File: config.mk
export PLATFORM = ihp-sg13g2
export DESIGN_NAME = lbp_stream
export DESIGN_NICKNAME = d
export VERILOG_FILES = /design/src/rtl/lbp_stream.sv
export SDC_FILE = /design/constraint.sdc
export NUM_CORES = 1
export LEC_CHECK = 0
export BUFFER_PORTS_ARGS = -buffer_cell sg13g2_buf_2
export CORE_MARGIN = 24
export CORE_UTILIZATION = 35
export DETAILED_ROUTE_END_ITERATION = 7
export GPL_TIMING_DRIVEN = 0
export HOLD_SLACK_MARGIN = 0.12
export PLACE_DENSITY = 0.47
export SYNTH_ARGS = -nofsm -noshare
export SYNTH_HDL_FRONTEND = slang
export SYNTH_SLANG_ARGS = --single-unit
File: constraint.sdc
create_clock -name clk -period 5.3 [get_ports clk]
set_clock_uncertainty 0.1 [all_clocks]
set_input_delay 0 -clock clk [delete_from_list [all_inputs] [get_ports clk]]
set_output_delay 0 -clock clk [all_outputs]
set_load 0.005 [all_outputs]
File: src/rtl/lbp_stream.sv
// Streaming 3x3 local-binary-pattern engine over a row-major gray image.
// A sliding window fetches only the new right column (3 pixels) per result.
module lbp_stream #(
  parameter int IMG_W      = 128,
  parameter int IMG_H      = 128,
  parameter int DATA_W     = 8,
  parameter int ADDR_W     = 14,
  parameter int CMP_STRICT = 0
) (
  input  logic              clk,
  input  logic              reset,
  input  logic              gray_ready,
  output logic [ADDR_W-1:0] gray_addr,
  output logic              gray_req,
  input  logic [DATA_W-1:0] gray_data,
  output logic [ADDR_W-1:0] lbp_addr,
  output logic              lbp_valid,
  output logic [7:0]        lbp_data,
  output logic              finish
);

  typedef enum logic [2:0] {
    S_IDLE, S_FILL, S_LOAD, S_CALC, S_WRITE, S_DONE
  } state_t;

  localparam logic [ADDR_W-1:0] W_A      = ADDR_W'(IMG_W);
  localparam logic [ADDR_W-1:0] LAST_COL = ADDR_W'(IMG_W - 2);
  localparam logic [ADDR_W-1:0] LAST_ROW = ADDR_W'(IMG_H - 2);

  state_t            state_q, state_d;
  logic [ADDR_W-1:0] row_q, row_d, col_q, col_d;
  logic [2:0]        rd_idx_q, rd_idx_d;
  logic              rd_pend_q, rd_pend_d;
  logic [1:0]        pend_row_q, pend_row_d, pend_col_q, pend_col_d;
  logic [DATA_W-1:0] win_q [3][3];
  logic [DATA_W-1:0] win_d [3][3];

  logic [1:0]        tgt_row, tgt_col;
  logic [2:0]        rd_last;
  logic [ADDR_W-1:0] rd_row, rd_col, rd_addr;
  logic [7:0]        code;

  function automatic logic nb_bit(input logic [DATA_W-1:0] n, input logic [DATA_W-1:0] c);
    if (CMP_STRICT != 0) return n > c;
    else                 return n >= c;
  endfunction

  // FILL walks columns 0 and 1 top to bottom; LOAD walks column 2.
  always_comb begin
    tgt_row = 2'd0;
    tgt_col = 2'd2;
    rd_last = 3'd2;
    if (state_q == S_FILL) begin
      rd_last = 3'd5;
      case (rd_idx_q)
        3'd0:    begin tgt_row = 2'd0; tgt_col = 2'd0; end
        3'd1:    begin tgt_row = 2'd1; tgt_col = 2'd0; end
        3'd2:    begin tgt_row = 2'd2; tgt_col = 2'd0; end
        3'd3:    begin tgt_row = 2'd0; tgt_col = 2'd1; end
        3'd4:    begin tgt_row = 2'd1; tgt_col = 2'd1; end
        default: begin tgt_row = 2'd2; tgt_col = 2'd1; end
      endcase
    end else begin
      tgt_row = rd_idx_q[1:0];
    end
    rd_row  = row_q - ADDR_W'(1) + ADDR_W'(tgt_row);
    rd_col  = (state_q == S_FILL) ? ADDR_W'(tgt_col) : col_q + ADDR_W'(1);
    rd_addr = rd_row * W_A + rd_col;
  end

  assign code = {nb_bit(win_q[2][2], win_q[1][1]), nb_bit(win_q[2][1], win_q[1][1]),
                 nb_bit(win_q[2][0], win_q[1][1]), nb_bit(win_q[1][2], win_q[1][1]),
                 nb_bit(win_q[1][0], win_q[1][1]), nb_bit(win_q[0][2], win_q[1][1]),
                 nb_bit(win_q[0][1], win_q[1][1]), nb_bit(win_q[0][0], win_q[1][1])};

  always_comb begin
    state_d    = state_q;
    row_d      = row_q;
    col_d      = col_q;
    rd_idx_d   = rd_idx_q;
    rd_pend_d  = 1'b0;
    pend_row_d = pend_row_q;
    pend_col_d = pend_col_q;
    win_d      = win_q;
    gray_req   = 1'b0;
    gray_addr  = '0;
    lbp_valid  = 1'b0;
    lbp_addr   = '0;
    lbp_data   = '0;
    finish     = 1'b0;

    // A read issued last cycle lands regardless of the current stall state.
    if (rd_pend_q) win_d[pend_row_q][pend_col_q] = gray_data;

    unique case (state_q)
      S_IDLE: begin
        if (gray_ready) begin
          state_d  = S_FILL;
          row_d    = ADDR_W'(1);
          col_d    = ADDR_W'(1);
          rd_idx_d = '0;
        end
      end
      S_FILL, S_LOAD: begin
        if (gray_ready) begin
          gray_req   = 1'b1;
          gray_addr  = rd_addr;
          rd_pend_d  = 1'b1;
          pend_row_d = tgt_row;
          pend_col_d = tgt_col;
          if (rd_idx_q == rd_last) begin
            rd_idx_d = '0;
            state_d  = (state_q == S_FILL) ? S_LOAD : S_CALC;
          end else begin
            rd_idx_d = rd_idx_q + 3'd1;
          end
        end
      end
      S_CALC: state_d = S_WRITE;
      S_WRITE: begin
        lbp_valid = 1'b1;
        lbp_addr  = row_q * W_A + col_q;
        lbp_data  = code;
        for (int i = 0; i < 3; i++) begin
          win_d[i][0] = win_q[i][1];
          win_d[i][1] = win_q[i][2];
        end
        if (col_q != LAST_COL) begin
          col_d   = col_q + ADDR_W'(1);
          state_d = S_LOAD;
        end else if (row_q != LAST_ROW) begin
          row_d   = row_q + ADDR_W'(1);
          col_d   = ADDR_W'(1);
          state_d = S_FILL;
        end else begin
          state_d = S_DONE;
        end
      end
      S_DONE:  finish = 1'b1;
      default: state_d = S_IDLE;
    endcase
  end

  always_ff @(posedge clk) begin
    if (reset) begin
      state_q    <= S_IDLE;
      row_q      <= '0;
      col_q      <= '0;
      rd_idx_q   <= '0;
      rd_pend_q  <= 1'b0;
      pend_row_q <= '0;
      pend_col_q <= '0;
      for (int i = 0; i < 3; i++)
        for (int j = 0; j < 3; j++)
          win_q[i][j] <= '0;
    end else begin
      state_q    <= state_d;
      row_q      <= row_d;
      col_q      <= col_d;
      rd_idx_q   <= rd_idx_d;
      rd_pend_q  <= rd_pend_d;
      pend_row_q <= pend_row_d;
      pend_col_q <= pend_col_d;
      win_q      <= win_d;
    end
  end

endmodule

==> results of run 1 <==
==> worst reg2reg max path, stage by stage (launching register included) <==
cell and delay, ns:
dfrbpq_1 0.20, buf_16 0.09, buf_1 0.13, nor2_1 0.24, nand2_1 0.09, buf_1 0.22
nor4_1 0.43, nand2b_1 0.29, nor2b_1 0.18, buf_2 0.13, buf_1 0.16, o21ai_1 0.07
a22oi_1 0.08, nor2_1 0.08
==> cells by family (layout without fill, tap and decap cells) <==
group,Yosys count,count (layout),share of synthesized area (%)
AND/OR/NAND/NOR,485,485,28.9
flip-flops,111,111,37.9
XOR/XNOR,58,58,5.87
multiplexers,6,6,0.771
buffers and inverters,162,300,9.63
other,1,111,0.0506
AO/OA/AOI/OAI,217,217,16.9
==> where the power goes <==
| group | switching (mW) | total [mW] | internal [mW] |
|---|---|---|---|
| logic | 0.159 | 0.252 | 0.0934 |
| clock network | 0.254 | 0.708 | 0.453 |
| registers | 0.00610 | 1.16 | 1.16 |
| total | 0.419 | 2.12 | 1.70 |
==> worst paths after layout <==
check,from,end,cells past startpoint
worst max-delay path,state_q[0]$_SDFFE_PP0P_,gray_addr[13],16
worst min-delay path,gray_data[6],win_q[6]$_SDFFE_PP0P_,4
worst max register to register,state_q[0]$_SDFFE_PP0P_,col_q[2]$_SDFFE_PP0P_,13
worst min register to register,win_q[14]$_SDFFE_PP0P_,win_q[22]$_SDFFE_PP0P_,2
==> metal layers <==
metal / up-vias / share of wire, % / wire (microns) / track usage [%]
Metal1: 4030 / - / - / -
Metal2: 3667 / 52 / 20800 / 21.4
Metal3: 270 / 42 / 16900 / 13.0
Metal4: 4 / 5.6 / 2230 / 0.630
Metal5: - / 0.12 / 48 / 0
==> stage by stage <==
stage               power (mW)  util (%)
finish                    2.12      42.7
detailed placement        1.42      40.3
global placement          1.40      39.1
global route              2.19      42.7
floorplan                 1.34         -
CTS                       2.13      42.7
==> cell usage in the layout (no fill, tap or decap), types with 3 or more instances in the layout <==
cell type / count
xnor2_1: 40
nor4_2: 3
nor2_1: 158
a22oi_1: 20
buf_16: 17
dfrbpq_1: 111
and2_1: 20
or2_1: 4
nor2b_1: 57
inv_1: 57
mux2_1: 5
and3_2: 3
o21ai_1: 59
nand2_1: 78
a21oi_2: 6
xor2_1: 18
nand3_1: 19
nand2b_1: 33
nor3_2: 4
nor4_1: 6
buf_2: 52
buf_8: 14
a21oi_1: 59
tiehi: 111
a221oi_1: 71
or3_1: 3
dlygate4sd3_1: 10
buf_1: 145
buf_4: 5
and4_1: 4
nand4_1: 9
nor3_1: 75
==> cell type report <==
class | count | area (sq um)
repair buffers | 120 | 1030
clock inverters | 1 | 5.44
inverters | 56 | 305
clock buffers | 17 | 749
multi-input cells | 766 | 7530
fillers | 2582 | 22800
plain buffers | 106 | 1080
flip-flops and latches | 111 | 5440
tie cells | 111 | 806
==> sequential cells by signal, indices dropped and copies added (netlist names) <==
signal and count:
col_q 14, pend_col_q 2, pend_row_q 2, rd_idx_q 3, rd_pend_q 1, row_q 14, state_q 3, win_q 72
==> what timing repair did <==
action | CTS | global route
hold buffers | 10 | 0
hold endpoints to repair | 43 | 0
resized for setup | 0 | 0
==> metrics.yaml, run 1 <==
clockBufferDepth: 2
die_area_sq_um: 62800
clk_pin_slew_ns: 0.03
ff2ff_setup_slack_ns: 2.69
crit_family: "simple AND/OR/NAND/NOR gates"
path_cells: "buf_16 > buf_1 > nor2b_2 > buf_8 > buf_1 > nand3_1 > a221oi_1 > buf_4 > mux2_2 > mux2_1 > a221oi_1 > nand4_1 > nor3_2 > or3_1 > a21oi_2 > buf_2"
cp.arrival_ns: 2.93
cts_setup_buffers: 0
via_count: 7971
drc_errors: 0
fin_nets: 1300
netlist_area_sq_um: 14400
synth_top_area_cell: "dfrbpq_1"
die_h_microns: 251
drv_slew: 0
critPathCaptureType: "primary output"
worstSetupPathType: "reg -> out"
clockRootBuffer: "buf_8"
die_w_microns: 251
gp_congestion: 0.473
drive_gt1_share_pct: 8.54
grt_max_degree: 17
ys_top_cells_by_count: "nor2_1 (158), dfrbpq_1 (111), nand2_1 (78), buf_1 (75), nor3_1 (75)"
final-hold-violation-count: 0
ir_worst_vdd_mv: 3.28
status: "complete, but fails checks"
synthFlopType: "dfrbpq_1"
core_sq_um: 39700
place_area_sq_um: 16000
dp_slack_ns: 2.58
yosys-top-cells-area: "dfrbpq_1 (38%), nor2_1 (8.0%), a221oi_1 (7.2%), nor3_1 (4.7%), xnor2_1 (4.0%)"
period_minus_slack_ns: 3.03
rows: 52
cpPeakStageDelay_ns: 0.35
cts_made_buffers: 17
antenna_found_initial: 0
h-tree-depth: 4
critPathSlowestCell: "nand4_1"
p_leak_nw: 1480
io_pins: 50
slew_headroom_pct: 71.4
synth-seq-area-share_pct: 37.9
tightest_slew_ns: 0.717
worstSkewPairLatency_ns: 0.30
design_area_sq_um: 16900
holdWs_ns: 0.156
max-cap-violations: 0
port-buffer-count: 40
n_tap_cell: 0
tns_ns: 0
powerDensity_nw_per_um2: 125
track_usage_pct: 8.54
globalRouteOverflowTotal: 0
synthesis.instances: 1040
grt_setup_unrepaired: "false"
drtIter0Drc: 474
wl_per_cell_microns: 31.0
yosysWarnings: 1
stdcell_count: 1288
num_antenna_cells: 0
finalSetupViolCount: 0
firstDrtPassIters: 7
critPathRequiredTime_ns: 5.20
via_per_inst: 6.19
grt_pass1_wl_microns: 59100
crit_buf_inv: 6
synth.top_cell.area_share_pct: 37.9
synth.distinct_cells: 39
synth-seq-cells: 111
grt_pass1_vias: 7819
min_period_over_period_pct: 57.2
finalWirelength_microns: 40000
dp_cells: 1260
violations: "fanout limit"
areaGrowthSynthToFinish_pct: 18.0
dp_hpwl_microns: 31600
start_kind: "register"
cts_tree: "done"
cp_max_fo: 8
postSynthAreaPerCell_sq_um: 13.8
drtAntennaViolNets: 0
fmax_mhz: 330
fin_ws_ns: 2.27
drv_fanout: 1
hold_class: "in -> reg"
start_util_pct: 36.1
cts.sinks: 111
synth.most_common_cell: "nor2_1"
(Power assumes the default switching activity.)
==> run 2, diff against run 1 <==
- ABC_AREA: not set -> 1
- PLACE_DENSITY: 0.47 -> 0.49
- clock period: 5.3 -> 2.5 ns (I/O delays scaled with it)
==> metrics.yaml, run 2 <==
reg_top3: "win_q (72), col_q (14), row_q (14)"  # unchanged
regMostFlops: "win_q"  # unchanged
total_power_mw: 4.92  # was 2.12 mW
via_per_inst: 5.89  # was 6.19
yosys-top-cells-area: "dfrbpq_1 (44%), nand2_1 (8.6%), a21oi_1 (7.7%), a22oi_1 (7.2%), o21ai_1 (6.1%)"  # was dfrbpq_1 (38%), nor2_1 (8.0%), a221oi_1 (7.2%), nor3_1 (4.7%), xnor2_1 (4.0%)
h-tree-depth: 4  # unchanged
period_minus_slack_ns: 2.35
synth_comb_area_leader: "simple AND/OR/NAND/NOR gates"  # unchanged
areaGrowthSynthToFinish_pct: 21.7  # was 18.0%
die_w_microns: 236  # was 251 microns
status: "complete, but fails checks"  # unchanged
cts_made_buffers: 17  # unchanged
cts_tree: "done"  # unchanged
final-hold-violation-count: 0  # unchanged
core_sq_um: 34900  # was 39700 sq um
min_period_over_period_pct: 94.2
synth_top_area_cell: "dfrbpq_1"  # unchanged
synth-seq-area-share_pct: 43.8  # was 37.9%
synthesis.instances: 925  # was 1040
drc_errors: 0  # unchanged
drv_slew: 0  # unchanged
muxShareOfSynthArea_pct: 0  # was 0.771%
grt_setup_unrepaired: "true"  # was false
rows: 49  # was 52
port-buffer-count: 48  # was 40
fin_nets: 1186  # was 1300
synthFlopType: "dfrbpq_1"  # unchanged
critPathSlowestCell: "dfrbpq_2"  # was nand4_1
critPathCaptureType: "primary output"  # unchanged
p_leak_nw: 1270  # was 1480 nW
synth-compound-area-share_pct: 22.0  # was 16.9%
drtIter0Drc: 358  # was 474
start_util_pct: 35.7  # was 36.1%
fillers: 2266  # was 2582
cp_max_fo: 7  # was 8
fmax_mhz: 425
synth.most_common_cell: "nand2_1"  # was nor2_1
largest_register_ffs: 72  # unchanged
cpPeakStageDelay_ns: 0.18  # was 0.35 ns
crit_top_cell: "nand2_2"
dp_hpwl_microns: 25400  # was 31600 microns
yosysWarnings: 1  # unchanged
layout_commonest_cell: "nand2_1"  # was nor2_1
violations: "fanout limit"  # unchanged
synth.distinct_cells: 29  # was 39
max-cap-violations: 0  # unchanged
slew_headroom_pct: 83.1  # was 71.4%
start_kind: "register"  # unchanged
cts.sinks: 111  # unchanged
tightest_slew_ns: 0.424  # was 0.717 ns
tns_ns: 0  # unchanged
netlist_area_sq_um: 12400  # was 14400 sq um
clockBufferDepth: 2  # unchanged
drive_gt1_share_pct: 9.63  # was 8.54%
globalRouteOverflowTotal: 0  # unchanged
mostFrequentLayoutCells: "nand2_1 (147), tiehi (111), dfrbpq_1 (109), a21oi_1 (105), buf_1 (102)"  # was nor2_1 (158), buf_1 (145), dfrbpq_1 (111), tiehi (111), nand2_1 (78)
powerDensity_nw_per_um2: 325  # was 125 nW/um^2
via_count: 6915  # was 7971
postSynthAreaPerCell_sq_um: 13.4  # was 13.8 sq um
finalSetupViolCount: 0  # unchanged
worstSetupPathType: "reg -> out"  # unchanged
critPathRequiredTime_ns: 2.40  # was 5.20 ns
hold_class: "reg -> reg"  # was in -> reg
synthXorXnorAreaFrac_pct: 3.04  # was 5.87%
synthSimpleGateAreaFrac_pct: 22.6  # was 28.9%
drtAntennaViolNets: 0  # unchanged
crit_buf_inv: 4  # was 6
antenna_found_initial: 0  # unchanged
track_usage_pct: 7.67  # was 8.54%
synth.top_cell.area_share_pct: 43.8  # was 37.9%
grt_max_degree: 17  # unchanged
ir_worst_vdd_mv: 6.87  # was 3.28 mV
io_pins: 50  # unchanged
holdWs_ns: 0.206  # was 0.156 ns
n_tap_cell: 0  # unchanged
path_cells: "buf_8 > nor3_2 > nand3_1 > buf_4 > nand3_1 > buf_8 > xnor2_1 > nand2_2 > o21ai_1 > xnor2_1 > xnor2_1 > nand2_2 > nand2_2 > nand2_2 > nand2_1 > nand2b_1 > nor2b_2 > buf_2"  # was buf_16 > buf_1 > nor2b_2 > buf_8 > buf_1 > nand3_1 > a221oi_1 > buf_4 > mux2_2 > mux2_1 > a221oi_1 > nand4_1 > nor3_2 > or3_1 > a21oi_2 > buf_2
drv_fanout: 1  # unchanged
worstSkewPairLatency_ns: 0.31  # was 0.30 ns
gp_congestion: 0.484  # was 0.473
die_h_microns: 236  # was 251 microns
finalWirelength_microns: 31700  # was 40000 microns
ff2ff_setup_slack_ns: 0.33  # was 2.69 ns
wl_per_cell_microns: 27.0  # was 31.0 microns
die_area_sq_um: 55900  # was 62800 sq um
firstDrtPassIters: 4  # was 7
ys_top_cells_by_count: "nand2_1 (148), dfrbpq_1 (111), a21oi_1 (106), inv_1 (102), o21ai_1 (83)"  # was nor2_1 (158), dfrbpq_1 (111), nand2_1 (78), buf_1 (75), nor3_1 (75)
grt_pass1_vias: 6782  # was 7819
clockRootBuffer: "buf_8"  # unchanged
crit_family: "simple AND/OR/NAND/NOR gates"  # unchanged
num_antenna_cells: 0  # unchanged
clk_pin_slew_ns: 0.03  # about the same
synth-seq-cells: 111  # unchanged
cp.arrival_ns: 2.25  # was 2.93 ns
grt_pass1_wl_microns: 47500  # was 59100 microns
run 2: kinds of logic (layout without fill, tap and decap cells):
logic type                Yosys count  count (layout)
and+or+nand+nor                   343             343
buffers and inverters             164             303
AOI/OAI and AO/OA                 280             280
DFF                               111             111
xor gates and xnor gates           26              26
other                               1             111
run 2: cell type report:
type                       instances  area (sq um)  share of cell area, %
buffer                            60           499                   3.30
clock buffer                      17           749                   4.95
clock inverter                     1          5.44                 0.0360
inverter                         104           573                   3.79
multi-input combinational        649          5940                   39.3
sequential                       111          5440                   36.0
tie                              111           806                   5.33
timing repair buffer             121          1110                   7.35
run 2: what timing repair did:
| item | in CTS | in global routing |
|---|---|---|
| pin swaps | 2 | 13 |
| resized for setup | 2 | 12 |
| endpoints found under the setup margin | 15 | 22 |
| setup buffers | 5 | 15 |
| hold buffers | 13 | 0 |
| endpoints found under the hold margin | 90 | 0 |
run 2: final timing paths:
check	start	to	cells past startpoint
setup / recovery	state_q[2]$_SDFFE_PP0P_	gray_addr[13]	18
hold / removal	win_q[69]$_SDFFE_PP0P_	win_q[69]$_SDFFE_PP0P_	2
setup reg to reg	col_q[6]$_SDFFE_PP0P_	row_q[13]$_SDFFE_PP0P_	16
hold reg to reg	win_q[69]$_SDFFE_PP0P_	win_q[69]$_SDFFE_PP0P_	2
run 2: power breakdown:
part / switching [mW] / internal [mW] / total [mW]
Sequential: 0.0415 / 2.52 / 2.56
Clock: 0.526 / 0.961 / 1.49
Combinational: 0.552 / 0.320 / 0.872
Total: 1.12 / 3.80 / 4.92
run 2: through the flow:
step	util (%)	worst slack (ns)	instances	cell area (sq um)
after global routing	43.4	-0.0581	1174	15100
after detailed placement	40.0	0.0996	1123	14000
after global placement	39.2	0.122	1083	13700
after CTS	42.9	0.00304	1159	15000
final	43.4	0.146	1174	15100
after floorplan	-	0.730	1035	13200
run 2: worst register-to-register path, stage delays in order (launching register included):
cell	delay [ns]
dfrbpq_1	0.22
inv_1	0.10
nor4_1	0.22
nand4_1	0.19
nand2_1	0.07
inv_2	0.09
nor2_2	0.13
inv_1	0.08
nor2_2	0.13
nand3_1	0.15
nor2b_2	0.09
nand2_1	0.09
nor2b_2	0.08
nand2_1	0.10
nor2_2	0.09
a21oi_1	0.07
nor2b_1	0.08
run 2: metal layers:
metal	GRT usage, %	vias to the layer above	routed length [microns]
Metal1	-	3583	-
Metal2	20.3	3181	17600
Metal3	11.3	151	13000
Metal4	0	0	1100
Metal5	0	-	0
==> run 3, diff against run 2 <==
- CELL_PAD_IN_SITES_DETAIL_PLACEMENT: not set -> 1
- CELL_PAD_IN_SITES_GLOBAL_PLACEMENT: not set -> 2
- PLACE_DENSITY: 0.49 -> 0.71
- clock period: 2.5 -> 2.45 ns (I/O delays scaled with it)
==> metrics.yaml, run 3 (synthesis gave the netlist of run 2 again) <==
gp_congestion: 0.463  # was 0.484
crit_buf_inv: 4  # unchanged
track_usage_pct: 8.26  # was 7.67%
holdWs_ns: 0.205  # was 0.206 ns
globalRouteOverflowTotal: 0  # unchanged
tightest_slew_ns: 0.461  # was 0.424 ns
place_area_sq_um: 14000  # unchanged
total_power_mw: 5.08  # was 4.92 mW
critPathSlowestCell: "dfrbpq_1"  # was dfrbpq_2
drtIter0Drc: 349  # was 358
io_pins: 50  # unchanged
finalWirelength_microns: 34300  # was 31700 microns
violations: "fanout limit"  # unchanged
ff2ff_setup_slack_ns: 0.26  # was 0.33 ns
drv_fanout: 1  # unchanged
cts_made_buffers: 17  # unchanged
grt_max_degree: 17  # unchanged
layout_commonest_cell: "nand2_1"  # unchanged
cpPeakStageDelay_ns: 0.19  # was 0.18 ns
die_h_microns: 236  # unchanged
areaGrowthSynthToFinish_pct: 21.6  # was 21.7%
die_area_sq_um: 55900  # unchanged
wl_metal4_microns: 1140  # was 1100 microns
die_w_microns: 236  # unchanged
critPathRequiredTime_ns: 2.35  # was 2.40 ns
finalSetupViolCount: 0  # unchanged
ir_worst_vdd_mv: 15.7  # was 6.87 mV
drtAntennaViolNets: 0  # unchanged
rows: 49  # unchanged
hold_class: "reg -> reg"  # unchanged
critPathCaptureType: "primary output"  # unchanged
fin_nets: 1184  # was 1186
cts.sinks: 111  # unchanged
grt_pass1_wl_microns: 51300  # was 47500 microns
drv_slew: 0  # unchanged
num_antenna_cells: 0  # unchanged
fmax_mhz: 429
drive_gt1_share_pct: 9.81  # was 9.63%
regMostFlops: "win_q"  # unchanged
grt_setup_unrepaired: "true"  # unchanged
worstSkewPairLatency_ns: 0.30  # was 0.31 ns
hold_path.startpoint: "win_q[69]$_SDFFE_PP0P_"  # unchanged
status: "complete, but fails checks"  # unchanged
clk_pin_slew_ns: 0.03  # about the same
firstDrtPassIters: 5  # was 4
via_count: 6926  # was 6915
powerDensity_nw_per_um2: 336  # was 325 nW/um^2
reg2reg_from: "row_q[2]$_SDFFE_PP0P_"  # was col_q[6]$_SDFFE_PP0P_
worstSetupPathType: "reg -> out"  # unchanged
min_period_over_period_pct: 95.2
cp.arrival_ns: 2.23  # was 2.25 ns
p_leak_nw: 1180  # was 1270 nW
route.metal3.wl_microns: 13700  # was 13000 microns
startpoint: "col_q[0]$_SDFFE_PP0P_"  # was state_q[2]$_SDFFE_PP0P_
grt_pass1_vias: 7033  # was 6782
routedLengthmetal2_microns: 19500  # was 17600 microns
start_util_pct: 35.7  # unchanged
h-tree-depth: 4  # unchanged
drc_errors: 0  # unchanged
start_kind: "register"  # unchanged
largest_register_ffs: 72  # unchanged
n_tap_cell: 0  # unchanged
core_sq_um: 34900  # unchanged
cts_tree: "done"  # unchanged
port-buffer-count: 48  # unchanged
dp_hpwl_microns: 27900  # was 25400 microns
cp_max_fo: 6  # was 7
clockBufferDepth: 2  # unchanged
wl_per_cell_microns: 29.3  # was 27.0 microns
clockRootBuffer: "buf_8"  # unchanged
tns_ns: 0  # unchanged
fillers: 2574  # was 2266
via_per_inst: 5.91  # was 5.89
reg_top3: "win_q (72), col_q (14), row_q (14)"  # unchanged
slew_headroom_pct: 81.6  # was 83.1%
max-cap-violations: 0  # unchanged
antenna_found_initial: 0  # unchanged
period_minus_slack_ns: 2.33
crit_family: "simple AND/OR/NAND/NOR gates"  # unchanged
design_area_sq_um: 15100  # about the same
fin_util_pct: 43.4  # about the same
final-hold-violation-count: 0  # unchanged
path_cells: "buf_8 > nand2_2 > nor3_2 > nand4_1 > buf_4 > inv_2 > nand3_1 > nor2_2 > nand2_2 > xor2_1 > nor2_1 > xnor2_1 > xnor2_1 > nand2b_1 > nor2b_2 > buf_2"  # was buf_8 > nor3_2 > nand3_1 > buf_4 > nand3_1 > buf_8 > xnor2_1 > nand2_2 > o21ai_1 > xnor2_1 > xnor2_1 > nand2_2 > nand2_2 > nand2_2 > nand2_1 > nand2b_1 > nor2b_2 > buf_2
mostFrequentLayoutCells: "nand2_1 (145), tiehi (111), dfrbpq_1 (110), a21oi_1 (105)"  # was nand2_1 (147), tiehi (111), dfrbpq_1 (109), a21oi_1 (105), buf_1 (102)
[run 3: area by class of cell]
type	count	area (sq um)	area share, %
Inverter	104	573	3.79
Tie cell	111	806	5.33
Timing Repair Buffer	119	1090	7.19
Clock buffer	17	749	4.96
Buffer	60	501	3.31
Clock inverter	1	5.44	0.0360
Sequential cell	111	5440	36.0
Multi-Input combinational cell	649	5950	39.4
[run 3: worst reg2reg max path, stage by stage (launching register included)]
cell      delay [ns]
dfrbpq_1        0.17
buf_1           0.08
buf_1           0.19
nand2_1         0.13
nor4_1          0.26
nand4_1         0.16
buf_4           0.12
nor2_1          0.09
nor2_1          0.07
inv_1           0.11
buf_1           0.15
buf_1           0.24
nand2_1         0.10
a21oi_1         0.08
[run 3: metrics by stage]
step | setup slack (ns) | cells
floorplan | 0.680 | 1035
global placement | 0.0841 | 1083
detailed placement | 0.00850 | 1123
CTS | 0.00521 | 1162
global route | -0.142 | 1172
finish | 0.119 | 1172
[run 3: metal layers]
metal	GRT usage [%]	up-vias	part of all wire [%]
Metal1	-	3586	-
Metal2	22.2	3190	57
Metal3	11.9	150	40
Metal4	0.0864	0	3.3
Metal5	0	-	0
[run 3: what timing repair did]
item                       CTS  global route
resized for setup            5            11
setup endpoints to repair   16            27
pin swaps                    5             7
cloned                       0             0
hold endpoints to repair    86             0
setup buffers                9            10
hold buffers                12             0
[run 3: final timing paths]
| kind | cells past startpoint | endpoint |
|---|---|---|
| hold / removal | 2 | win_q[69]$_SDFFE_PP0P_ |
| hold reg to reg | 2 | win_q[69]$_SDFFE_PP0P_ |
| setup / recovery | 16 | gray_addr[13] |
| setup reg to reg | 13 | col_q[3]$_SDFFE_PP0P_ |
[run 3: power by group]
group | internal (mW) | switching, mW
clock network | 0.980 | 0.547
logic | 0.342 | 0.593
registers | 2.57 | 0.0423
total | 3.89 | 1.18
